===== config.mk =====
export PLATFORM = ihp-sg13g2
export DESIGN_NAME = mem_wb_lsu
export DESIGN_NICKNAME = d
export VERILOG_FILES = /design/src/rtl/mem_wb_lsu.sv
export SDC_FILE = /design/constraint.sdc
export NUM_CORES = 1
export LEC_CHECK = 0
export ABC_CLOCK_PERIOD_IN_PS = 1550
export BUFFER_PORTS_ARGS = -buffer_cell sg13g2_buf_2
export CAP_MARGIN = 10
export CELL_PAD_IN_SITES_DETAIL_PLACEMENT = 0
export CELL_PAD_IN_SITES_GLOBAL_PLACEMENT = 1
export CORE_MARGIN = 35
export CORE_UTILIZATION = 30
export DETAILED_ROUTE_END_ITERATION = 8
export HOLD_SLACK_MARGIN = 0.05
export PLACE_DENSITY = 0.67
export SETUP_SLACK_MARGIN = 0.2
export SYNTH_ARGS = -nofsm -noshare
export SYNTH_HDL_FRONTEND = slang
export SYNTH_SLANG_ARGS = --single-unit

===== constraint.sdc =====
create_clock -name clk -period 1.55 [get_ports clk]
set_input_delay 0.465 -clock clk [delete_from_list [all_inputs] [get_ports clk]]
set_output_delay 0.465 -clock clk [all_outputs]
set_load 0.01 [all_outputs]

===== src/rtl/mem_wb_lsu.sv =====
`default_nettype none
// ============================================================================
// Module      : mem_wb_lsu
// Description : Memory and writeback stage of the pipelined MIPS core.
//               Holds the M-stage register and drives a req/ack memory port
//               with byte/half/word/double stores and signed/unsigned loads.
//               Wait states stall upstream, a stuck request is abandoned
//               after MAX_WAIT cycles, and misaligned accesses are reported.
//               Feeds the registered W-stage register-file write port.
// Revision    : 1.0 - initial release
// ============================================================================
module mem_wb_lsu #(
    parameter int XLEN     = 32,
    parameter int MAX_WAIT = 16
) (
    input  logic                clk,
    input  logic                reset,
    input  logic [XLEN-1:0]     aluoutE,
    input  logic [XLEN-1:0]     writedataE,
    input  logic [4:0]          writeregE,
    input  logic                regwriteE,
    input  logic                memenE,
    input  logic [3:0]          memopE,
    output logic                stallM,
    output logic [XLEN-1:0]     aluoutM,
    output logic [4:0]          writeregM,
    output logic                regwriteM,
    output logic                memtoregM,
    output logic                mem_req,
    output logic                mem_we,
    output logic [XLEN-1:0]     mem_addr,
    output logic [XLEN/8-1:0]   mem_be,
    output logic [XLEN-1:0]     mem_wdata,
    input  logic [XLEN-1:0]     mem_rdata,
    input  logic                mem_ack,
    output logic                misalignM,
    output logic                berrM,
    output logic [XLEN-1:0]     resultW,
    output logic [4:0]          writeregW,
    output logic                regwriteW
);

    localparam int NB = XLEN / 8;
    localparam int LW = $clog2(NB);
    localparam int CW = $clog2(MAX_WAIT + 1);

    typedef enum logic [0:0] {
        S_IDLE = 1'b0,
        S_WAIT = 1'b1
    } state_t;

    state_t            state_q, state_d;
    logic [CW-1:0]     cnt_q, cnt_d;

    logic [XLEN-1:0]   aluout_q, wdata_q;
    logic [4:0]        wreg_q;
    logic              regwrite_q, memen_q;
    logic [3:0]        memop_q;

    logic [XLEN-1:0]   result_q, result_d;
    logic [4:0]        wregw_q;
    logic              regwritew_q, regwritew_d;

    logic              is_store, is_unsigned;
    logic [1:0]        size;
    logic [LW-1:0]     lane;
    logic              misalign, req, timeout, stall;
    logic [NB-1:0]     be_mask;
    logic [XLEN-1:0]   wdata_rep, rshift, load_val;

    assign is_store    = memop_q[3];
    assign size        = memop_q[2:1];
    assign is_unsigned = memop_q[0];
    assign lane        = aluout_q[LW-1:0];

    // Alignment check: a double access can never be legal on a 32-bit bus.
    always_comb begin
        misalign = 1'b0;
        if (memen_q) begin
            case (size)
                2'b00:   misalign = 1'b0;
                2'b01:   misalign = aluout_q[0];
                2'b10:   misalign = (aluout_q[1:0] != 2'b00);
                default: misalign = (XLEN == 32) || (aluout_q[2:0] != 3'b000);
            endcase
        end
    end

    assign req     = memen_q & ~misalign;
    // The MAX_WAIT-th unacknowledged request cycle abandons the op instead of stalling.
    assign timeout = req & ~mem_ack & (cnt_q == CW'(MAX_WAIT - 1));
    assign stall   = req & ~mem_ack & ~timeout;

    // Request FSM and wait counter next-state; an ack with no request is ignored.
    always_comb begin
        state_d = state_q;
        cnt_d   = stall ? cnt_q + 1'b1 : '0;
        case (state_q)
            S_IDLE:  if (stall) state_d = S_WAIT;
            S_WAIT:  if (!stall) state_d = S_IDLE;
            default: state_d = S_IDLE;
        endcase
    end

    // Request FSM and wait counter registers.
    always_ff @(posedge clk) begin
        if (reset) begin
            state_q <= S_IDLE;
            cnt_q   <= '0;
        end else begin
            state_q <= state_d;
            cnt_q   <= cnt_d;
        end
    end

    // M-stage register: holds its op while the memory port is stalled.
    always_ff @(posedge clk) begin
        if (reset) begin
            aluout_q   <= '0;
            wdata_q    <= '0;
            wreg_q     <= '0;
            regwrite_q <= 1'b0;
            memen_q    <= 1'b0;
            memop_q    <= '0;
        end else if (!stall) begin
            aluout_q   <= aluoutE;
            wdata_q    <= writedataE;
            wreg_q     <= writeregE;
            regwrite_q <= regwriteE;
            memen_q    <= memenE;
            memop_q    <= memopE;
        end
    end

    // Store lane mask and lane-replicated store data.
    always_comb begin
        case (size)
            2'b00: begin
                be_mask   = NB'(1);
                wdata_rep = {NB{wdata_q[7:0]}};
            end
            2'b01: begin
                be_mask   = NB'(3);
                wdata_rep = {(NB/2){wdata_q[15:0]}};
            end
            2'b10: begin
                be_mask   = NB'(15);
                wdata_rep = {(NB/4){wdata_q[31:0]}};
            end
            default: begin
                be_mask   = '1;
                wdata_rep = wdata_q;
            end
        endcase
    end

    assign rshift = mem_rdata >> {lane, 3'b000};

    // Load extraction from the addressed lane with sign or zero extension.
    always_comb begin
        load_val = rshift;
        case (size)
            2'b00: begin
                if (is_unsigned) load_val = XLEN'(rshift[7:0]);
                else             load_val = XLEN'($signed(rshift[7:0]));
            end
            2'b01: begin
                if (is_unsigned) load_val = XLEN'(rshift[15:0]);
                else             load_val = XLEN'($signed(rshift[15:0]));
            end
            2'b10: begin
                if (is_unsigned) load_val = XLEN'(rshift[31:0]);
                else             load_val = XLEN'($signed(rshift[31:0]));
            end
            default: load_val = rshift;
        endcase
    end

    // W-stage next values: stalls, faults and stores all produce a non-writing slot.
    always_comb begin
        result_d    = (memen_q & ~is_store) ? load_val : aluout_q;
        regwritew_d = regwrite_q & ~stall & ~misalign & ~timeout & ~(memen_q & is_store);
    end

    // W-stage register loads on every edge.
    always_ff @(posedge clk) begin
        if (reset) begin
            result_q    <= '0;
            wregw_q     <= '0;
            regwritew_q <= 1'b0;
        end else begin
            result_q    <= result_d;
            wregw_q     <= wreg_q;
            regwritew_q <= regwritew_d;
        end
    end

    assign stallM    = stall;
    assign aluoutM   = aluout_q;
    assign writeregM = wreg_q;
    assign regwriteM = regwrite_q;
    assign memtoregM = memen_q & ~is_store;
    assign mem_req   = req;
    assign mem_we    = req & is_store;
    assign mem_addr  = {aluout_q[XLEN-1:LW], LW'(0)};
    assign mem_be    = req ? (be_mask << lane) : '0;
    assign mem_wdata = wdata_rep;
    assign misalignM = misalign;
    assign berrM     = timeout;
    assign resultW   = result_q;
    assign writeregW = wregw_q;
    assign regwriteW = regwritew_q;

endmodule
`default_nettype wire


==> results of run 1 <==
-- repair_timing --
action,in CTS,in global routing
hold endpoints to repair,0,0
endpoints found under the setup margin,93,125
setup buffers,24,12
pin swaps,14,60
resized for setup,95,128
-- where the power goes --
group	switching (mW)	internal [mW]
clock network	1.22	3.07
registers	0.0925	4.34
logic	0.573	0.592
total	1.89	8.01
-- cell families after synthesis --
| kind of cell | count (synthesis) | synth area share |
|---|---|---|
| flops | 118 | 0.510 |
| simple gates | 280 | 0.200 |
| mux | 36 | 0.0576 |
| xor+xnor | 3 | 0.00384 |
| buf+inv | 118 | 0.0971 |
| compound gates | 134 | 0.130 |
| other cells | 2 | 0.00128 |
-- state kept, by name, indices dropped and copies added (netlist names) --
| name | cells |
|---|---|
| aluoutM | 32 |
| cnt_q | 5 |
| writeregM | 5 |
| memen_q | 1 |
| memop_q | 4 |
| wdata_q | 32 |
| regwriteW | 1 |
| writeregW | 5 |
| regwriteM | 1 |
| resultW | 32 |
-- Yosys cell counts, types with 3 or more instances --
library cell,number,area (um^2)
sg13g2_a21oi_1,72,653
sg13g2_a21oi_2,21,305
sg13g2_a221oi_1,26,377
sg13g2_and2_1,13,118
sg13g2_buf_1,68,494
sg13g2_buf_16,3,136
sg13g2_buf_2,16,145
sg13g2_buf_8,7,165
sg13g2_dfrbpq_1,118,5780
sg13g2_inv_1,21,114
sg13g2_mux2_1,36,653
sg13g2_nand2_1,171,1240
sg13g2_nand2_2,20,218
sg13g2_nand2b_1,9,81.6
sg13g2_nand3_1,11,99.8
sg13g2_nand3b_1,3,38.1
sg13g2_nor2_1,15,109
sg13g2_nor2b_1,9,81.6
sg13g2_nor3_1,16,145
sg13g2_nor4_1,3,32.7
sg13g2_o21ai_1,13,118
sg13g2_or2_1,6,54.4
-- path summary, 6_finish.rpt --
kind	startpoint	to	slack (ps)	cells after the start
worst max-delay path	aluoutM[0]	mem_be[0]	-110	6
worst min-delay path	aluoutE[10]	aluoutM[10]	270	3
worst max register to register	aluoutM[0]	aluoutM[16]	170	11
worst min register to register	cnt_q[0]	cnt_q[0]	280	1
-- critical path, cell delays in order, from the launching register on --
cell and delay [ps]:
sg13g2_dfrbpq_2 200, sg13g2_nor3_2 120, sg13g2_o21ai_1 120, sg13g2_buf_2 130, sg13g2_buf_1 80, sg13g2_nor3_2 70, sg13g2_buf_2 120
-- through the flow --
| stage | std cells | area (um^2) |
|---|---|---|
| after CTS | 1141 | 16700 |
| after global placement | 1058 | 14300 |
| final | 1153 | 17600 |
| after detailed placement | 1058 | 14300 |
| after global routing | 1153 | 17600 |
| after floorplan | 809 | 12200 |
-- metal layers --
metal | track usage | routed length [um] | up-vias
Metal5 | 0 | 0 | -
Metal4 | 0 | 763 | 0
Metal3 | 0.123 | 18400 | 98
Metal2 | 0.154 | 18500 | 2667
Metal1 | - | - | 3166
-- cell type report --
cell class / count / area (um^2) / share of cell area
clock inverter: 10 / 54.4 / 0.00309
multi-input combinational: 453 / 4760 / 0.270
timing repair buffer: 381 / 4470 / 0.254
inverter: 22 / 158 / 0.00896
clock buffer: 49 / 1500 / 0.0854
sequential: 118 / 5790 / 0.329
tie: 120 / 871 / 0.0495
==> flow_summary_export.csv, run 1 <==
group,metric,value,unit
synthesis,postSynthAreaPerCell,16.4,um^2
sta,worst-slew-pin-transition,250,ps
sta,setup_viol,22,
place,port_buffers,257,
synthesis,netlist-cell-type-count,33,
cells_and_area,most-common-layout-cells,"sg13g2_buf_2, sg13g2_nand2_1, sg13g2_tiehi",
setup_path,crit_path_max_fanout,4,
detailed_routing,drt-wirelength-per-cell,32.7,um
clock_tree,tritoncts,"built",
synthesis,post_synth_instance_area,11300,um^2
synthesis,synth-warning-count,1,
sta,fmaxAchievable,601,MHz
global_routing,grtUsageTotal,0.0685,
detailed_routing,via_count,5931,
synthesis,syn_inst,691,
min_path,hold_path.class,"in2reg",
job,drv_cap,0,
synthesis,ys_seq_elements,118,
sta,final.setup.tns,-1230,ps
pwr,power_density,562,nW/um^2
setup_path,data_arrival_time_of_the_critical_path,1200,ps
pwr,total_power,9.90,mW
clock_tree,clock_tree.root_cell,"sg13g2_buf_8",
cells_and_area,areaGrowthSynthToFinish,55.3,%
cells_and_area,utilization,0.480,
place,pre_cts_ws,43.1,ps
sta,final_hold_violation_count,0,
outcome,outcome,"finished, violations left",
die,die_h,264,um
die,die_width,264,um
synthesis,yosysSeqAreaShare,0.510,
setup_path,worstSetupEndpointType,"output port",
clock_tree,worstSkewPairLatency,360,ps
sta,timing.final.crit_share,1.07,
cells_and_area,layout.cells.most_common,"sg13g2_buf_2",
detailed_routing,detail_route.drc_violations,0,
sta,worst_slew_margin_rel,0.900,
clock_tree,clkTransAtPathRegs,20,ps
sta,min_period,1660,ps
sta,unrepaired_setup_endpoints_after_global_routing,"yes",
sta,fanout_violations,1,
cells_and_area,share_of_layout_cells_above_drive_strength_1,0.431,
detailed_routing,detailed_router_iteration_count_before_antenna_repair,5,
global_routing,grt_max_degree,17,
global_routing,grt.overflow.total,0,
die,rows,50,
pwr,peakVddDrop,0.0160,V
pwr,static-leakage-power,1320,nW
clock_tree,cts-htree-levels,5,
global_routing,grt_antenna_before_repair,0,
die,die_area,69900,um^2
clock_tree,clock_tree.buffer_depth,3,
synthesis,ys.flop_type,"sg13g2_dfrbpq_1",
setup_path,timing.setup.critical_path_class,"reg2out",
sta,slew_viol_final,0,
global_routing,first_pass_grt_wire_length,51600,um
place,gp_congestion,0.601,
detailed_routing,final_antenna_net_count,0,
global_routing,number_of_global_route_vias_before_repair,6252,
cells_and_area,nFillCells,2215,
sta,setup_slack,-115,ps
die,total_i_o_pin_count,260,
die,tapCellCount,0,
place,hpwl,30800,um
die,floorplan.core_area,36700,um^2
cells_and_area,ant_diodes,0,
clock_tree,cts_inserted_buffers,49,
detailed_routing,viasPerCell,5.14,
sta,fin_skew,4.39,ps
setup_path,worst-endpoint-required,1080,ps
sta,fin_worst_hold_slack,272,ps
setup_path,critPathLaunchType,"flop",
detailed_routing,wirelength,37700,um
die,floorplan.initialDensity,0.309,
outcome,violations,"max-fanout violations, negative setup slack",
clock_tree,post_cts_hold_buffer_count,0,
detailed_routing,detail_route.iter0.violations,308,
cells_and_area,final_net_count,1255,
clock_tree,cts.sink_count,118,
(Power assumes the default switching activity.)
==> run 2: changes to the inputs <==
Settings changed: ABC_CLOCK_PERIOD_IN_PS 1550 to 1400, CORE_ASPECT_RATIO from default to 0.8, PLACE_DENSITY 0.67 to 0.69.
Clock period 1.55 ns to 1.4 ns, I/O delays scaled along.
==> run 2 against run 1 <==
The flow still finishes with violations (max-fanout violations, negative setup slack). Clock skew is 4.0 ps higher. Highest routed layer unchanged. Total power is 13% higher. Flip-flop and latch count stayed put. Register-to-register slack worse by 220 ps. Global-route usage is 0.19 points higher. Final cell count is 1.9% higher. Clock power is 11% higher. Die area is 0.25% higher. Core utilization is 3.6 points higher. First-iteration DRC count is 6.5% lower. Critical endpoint is now stallM.
==> flow_summary_export.csv, run 2 (synthesis gave the netlist of run 1 again) <==
group,metric,value,unit
clock_tree,clkTransAtPathRegs,30,ps
setup_path,worst_path_dominant_cell_family,"simple AND/OR/NAND/NOR gates",
pwr,power_density,587,nW/um^2
detailed_routing,final_antenna_net_count,0,
sta,fin_worst_hold_slack,223,ps
die,die_area,70100,um^2
cells_and_area,multiInputGateArea,5210,um^2
die,floorplan.core_area,36900,um^2
pwr,peakVddDrop,0.0155,V
detailed_routing,drt-wirelength-per-cell,32.9,um
setup_path,startpoint,"aluoutM[1]",
setup_path,worst-endpoint-required,980,ps
setup_path,critPathLaunchType,"flop",
sta,final.setup.tns,-6750,ps
global_routing,number_of_global_route_vias_before_repair,6440,
job,drv_cap,0,
min_path,min-delay-start,"aluoutE[31]",
place,gp_congestion,0.571,
setup_path,data_arrival_time_of_the_critical_path,1210,ps
clock_tree,cts.sink_count,118,
detailed_routing,detailed_router_iteration_count_before_antenna_repair,4,
cells_and_area,most-common-layout-cells,"sg13g2_buf_2, sg13g2_tiehi, sg13g2_dfrbpq_1",
setup_path,timing.rr.start,"aluoutM[1]",
global_routing,grtUsageTotal,0.0705,
setup_path,timing.setup.critical_path_class,"reg2out",
outcome,outcome,"finished, violations left",
place,pre_cts_ws,5.92,ps
detailed_routing,route.top_layer_used,"Metal4",
cells_and_area,layout.cells.most_common,"sg13g2_buf_2",
cells_and_area,share_of_layout_cells_above_drive_strength_1,0.529,
global_routing,grt_antenna_before_repair,0,
detailed_routing,viasPerCell,5.04,
pwr,total_power,11.2,mW
sta,unrepaired_setup_endpoints_after_global_routing,"yes",
setup_path,worstSetupEndpointType,"output port",
outcome,violations,"max-fanout violations, negative setup slack",
die,floorplan.initialDensity,0.307,
sta,worst_slew_margin_rel,0.870,
cells_and_area,final-seq-area,5800,um^2
die,tapCellCount,0,
clock_tree,cts-htree-levels,5,
detailed_routing,wirelength,38700,um
global_routing,grt.overflow.total,0,
sta,setup_slack,-229,ps
cells_and_area,nFillCells,2130,
global_routing,first_pass_grt_wire_length,53300,um
die,die_h,244,um
place,hpwl,31400,um
setup_path,cp_num_buf_inv,3,
detailed_routing,routed_length_on_metal2,20900,um
detailed_routing,detail_route.iter0.violations,288,
cells_and_area,utilization,0.516,
detailed_routing,metal4_wirelength,352,um
sta,fin_skew,8.36,ps
clock_tree,post_cts_hold_buffer_count,0,
clock_tree,tritoncts,"built",
die,total_i_o_pin_count,260,
die,rows,45,
global_routing,grt_max_degree,17,
sta,min_period,1630,ps
sta,timing.final.crit_share,1.16,
pwr,static-leakage-power,1280,nW
clock_tree,cts_inserted_buffers,49,
clock_tree,clock_tree.root_cell,"sg13g2_buf_8",
sta,fmaxAchievable,614,MHz
detailed_routing,detail_route.drc_violations,0,
place,port_buffers,257,
cells_and_area,final_net_count,1277,
sta,setup_viol,102,
setup_path,cp_cell_sequence,"nor3_2 > o21ai_1 > buf_1 > or3_2 > inv_8 > buf_8",
sta,fanout_violations,1,
cells_and_area,ant_diodes,0,
detailed_routing,route.metal3.wl,17400,um
detailed_routing,via_count,5919,
setup_path,critPathSlowestCell,"sg13g2_or3_2",
clock_tree,worstSkewPairLatency,370,ps
sta,final_hold_violation_count,0,
setup_path,crit_path_max_fanout,3,
sta,worst-slew-pin-transition,327,ps
cells_and_area,areaGrowthSynthToFinish,68.1,%
sta,slew_viol_final,0,
setup_path,slowest_delay,230,ps
clock_tree,clock_tree.buffer_depth,3,
die,die_width,287,um
min_path,hold_path.class,"in2reg",
## run 2: cell types whose count changed in the layout (fill, tap and decap cells not counted), moves of 2 or more
| cell | before | now |
|---|---|---|
| sg13g2_buf_1 | 56 | 54 |
| sg13g2_nor3_2 | 4 | 15 |
| sg13g2_dfrbpq_2 | 7 | 12 |
| sg13g2_nand2_1 | 134 | 90 |
| sg13g2_nor3_1 | 13 | 2 |
| sg13g2_buf_4 | 8 | 3 |
| sg13g2_a21oi_1 | 51 | 12 |
| sg13g2_buf_16 | 30 | 53 |
| sg13g2_dfrbpq_1 | 111 | 106 |
| sg13g2_buf_2 | 264 | 271 |
| sg13g2_a21oi_2 | 42 | 81 |
| sg13g2_nand2_2 | 57 | 101 |
## run 2: path summary, 6_finish.rpt
kind / endpoint / slack (ps) / depth (start not counted)
worst max-delay path: stallM / -230 / 6
worst min-delay path: aluoutM[31] / 220 / 3
worst min register to register: writeregW[2] / 290 / 1
worst max register to register: aluoutM[26] / -50 / 12
## run 2: cell type report
cell class,count,share of cell area
Clock buffer,49,0.0789
Tie cell,120,0.0457
Inverter,22,0.00771
Sequential cell,118,0.304
Multi-Input combinational cell,453,0.273
Timing Repair Buffer,403,0.287
Clock inverter,10,0.00286
## run 2: worst reg2reg max path: cells and delay by family (launching register included)
family,cells,stage delay (ps)
buf+inv,7,600
simple gates,3,380
flops,1,200
compound gates,2,150
## run 2: repair_timing
item	in CTS	in global routing
setup buffers	25	23
gates resized for setup	274	75
endpoints found under the setup margin	148	143
pin swaps	134	46
## run 2: stage by stage
stage,cell area (um^2),instances
after floorplan,12400,809
after global placement,14500,1067
after detailed placement,14500,1068
after CTS,18300,1152
after global routing,19100,1175
final,19100,1175
## run 2: where the power goes
part	switching (mW)	internal [mW]
combinational	0.695	0.799
clock	1.37	3.40
sequential	0.102	4.81
## run 2: metal layers
layer,vias up,GRT usage
Metal5,-,0
Metal1,3206,-
Metal2,2668,0.169
Metal3,45,0.118
Metal4,0,0
==> run 3: changes to the inputs <==
==> constraint.sdc (replaced) <==
create_clock -name clk -period 1.4 [get_ports clk]
set_input_delay 0.07 -clock clk [delete_from_list [all_inputs] [get_ports clk]]
set_output_delay 0.07 -clock clk [all_outputs]
set_load 0.01 [all_outputs]
==> run 3 against run 2 <==
The run ends with max-fanout violations unresolved. First-iteration DRC count rose by 9.4%. Combinational power fell by 8%. Critical path depth rose by 2. Cell area fell by 1.9%. Critical endpoint is now resultW[23]. Largest power group unchanged.
==> flow_summary_export.csv, run 3 (synthesis gave the netlist of run 1 again) <==
group,metric,value,unit
pwr,total_power,11.1,mW
clock_tree,cts.sink_count,118,
outcome,outcome,"finished, violations left",
detailed_routing,detailed_router_iteration_count_before_antenna_repair,4,
detailed_routing,route.metal3.wl,16900,um
detailed_routing,final_antenna_net_count,0,
pwr,static-leakage-power,1290,nW
clock_tree,worstSkewPairLatency,370,ps
setup_path,worstSetupEndpointType,"flop",
cells_and_area,nFillCells,2148,
min_path,hold_path.class,"in2reg",
setup_path,data_arrival_time_of_the_critical_path,1560,ps
place,gp_congestion,0.568,
cells_and_area,multiInputGateArea,4700,um^2
clock_tree,clkTransAtPathRegs,20,ps
place,port_buffers,257,
sta,timing.final.crit_share,0.946,
setup_path,crit_path_max_fanout,8,
die,floorplan.initialDensity,0.307,
sta,slew_viol_final,0,
cells_and_area,areaGrowthSynthToFinish,64.9,%
global_routing,grtUsageTotal,0.0709,
sta,unrepaired_setup_endpoints_after_global_routing,"yes",
detailed_routing,metal4_wirelength,488,um
die,die_h,244,um
global_routing,number_of_global_route_vias_before_repair,6736,
sta,setup_viol,0,
die,total_i_o_pin_count,260,
sta,final.setup.tns,0,ps
place,placement.cell_area,14300,um^2
sta,worst-slew-pin-transition,316,ps
sta,fmaxAchievable,755,MHz
cells_and_area,share_of_layout_cells_above_drive_strength_1,0.376,
detailed_routing,via_count,6269,
die,die_area,70100,um^2
die,floorplan.core_area,36900,um^2
clock_tree,clock_tree.root_cell,"sg13g2_buf_8",
cells_and_area,layout.cell_area.non_filler,18700,um^2
outcome,violations,"max-fanout violations",
sta,final_hold_violation_count,0,
setup_path,critPathLaunchType,"flop",
detailed_routing,routed_length_on_metal2,21600,um
global_routing,first_pass_grt_wire_length,53900,um
pwr,power_density,592,nW/um^2
global_routing,grt_antenna_before_repair,0,
detailed_routing,viasPerCell,5.02,
clock_tree,cts_inserted_buffers,49,
place,hpwl,31000,um
detailed_routing,drt-wirelength-per-cell,31.2,um
sta,min_period,1320,ps
detailed_routing,detail_route.iter0.violations,315,
cells_and_area,final-seq-area,5790,um^2
sta,fanout_violations,1,
setup_path,worst-endpoint-required,1630,ps
die,rows,45,
clock_tree,cts-htree-levels,5,
detailed_routing,wirelength,39000,um
global_routing,grt.overflow.total,0,
cells_and_area,layout.cells.most_common,"sg13g2_buf_2",
setup_path,timing.setup.critical_path_class,"reg2reg",
job,drv_cap,0,
cells_and_area,most-common-layout-cells,"sg13g2_buf_2, sg13g2_nand2_1, sg13g2_tiehi",
clock_tree,clock_tree.buffer_depth,3,
detailed_routing,detail_route.drc_violations,0,
die,tapCellCount,0,
pwr,peakVddDrop,0.0184,V
clock_tree,tritoncts,"built",
cells_and_area,ant_diodes,0,
global_routing,grt_max_degree,17,
cells_and_area,final_net_count,1351,
sta,worst_slew_margin_rel,0.874,
die,die_width,287,um
sta,fin_skew,7.62,ps
==> run 3: worst paths after layout <==
kind                                     from     endpoint  slack, ps  cells after the start
worst max-delay path               aluoutM[1]  resultW[23]         80                      8
worst min-delay path            mem_rdata[14]  resultW[14]        110                      4
worst max register to register     aluoutM[1]  resultW[23]         80                      8
worst min register to register       cnt_q[0]     cnt_q[0]        290                      1
==> run 3: what timing repair did <==
| item | in CTS | in global routing |
|---|---|---|
| pin swaps | 8 | 27 |
| endpoints found under the hold margin | 105 | 0 |
| setup buffers | 13 | 18 |
| gates resized for setup | 72 | 86 |
| setup endpoints to repair | 135 | 140 |
| hold buffers | 102 | 0 |
==> run 3: area by class of cell <==
cell class,instances,share of cell area
Clock buffer,49,0.0804
Clock inverter,10,0.00291
Inverter,22,0.00767
Multi-Input combinational cell,453,0.251
Sequential cell,118,0.310
Tie cell,120,0.0466
Timing Repair Buffer,477,0.301
==> run 3: critical path, cell delays in order (launching register included) <==
cell and delay (ps):
sg13g2_dfrbpq_2 220, sg13g2_buf_2 100, sg13g2_buf_8 80, sg13g2_mux2_2 190
sg13g2_a221oi_1 220, sg13g2_nor4_2 80, sg13g2_nor2_2 120, sg13g2_buf_8 120
sg13g2_a221oi_1 70
==> run 3: routing by layer <==
| layer | vias up | GRT usage | share of wire |
|---|---|---|---|
| Metal1 | 3350 | - | - |
| Metal3 | 75 | 0.113 | 0.43 |
| Metal4 | 0 | 0 | 0.013 |
| Metal5 | - | 0 | 0 |
| Metal2 | 2844 | 0.176 | 0.55 |
==> run 3: power by group <==
part | switching [mW] | total [mW] | internal [mW]
clock network | 1.38 | 4.78 | 3.40
logic | 0.643 | 1.38 | 0.735
registers | 0.103 | 4.91 | 4.81
total | 2.12 | 11.1 | 8.95
==> run 3: through the flow <==
stage,std cells,hold slack (ps),util,setup WS (ps)
floorplan,809,173,-,201
global placement,1057,244,0.389,68.0
CTS,1231,80.1,0.489,72.7
finish,1249,107,0.507,76.3
detailed placement,1057,244,0.389,24.3
global route,1249,101,0.507,6.08
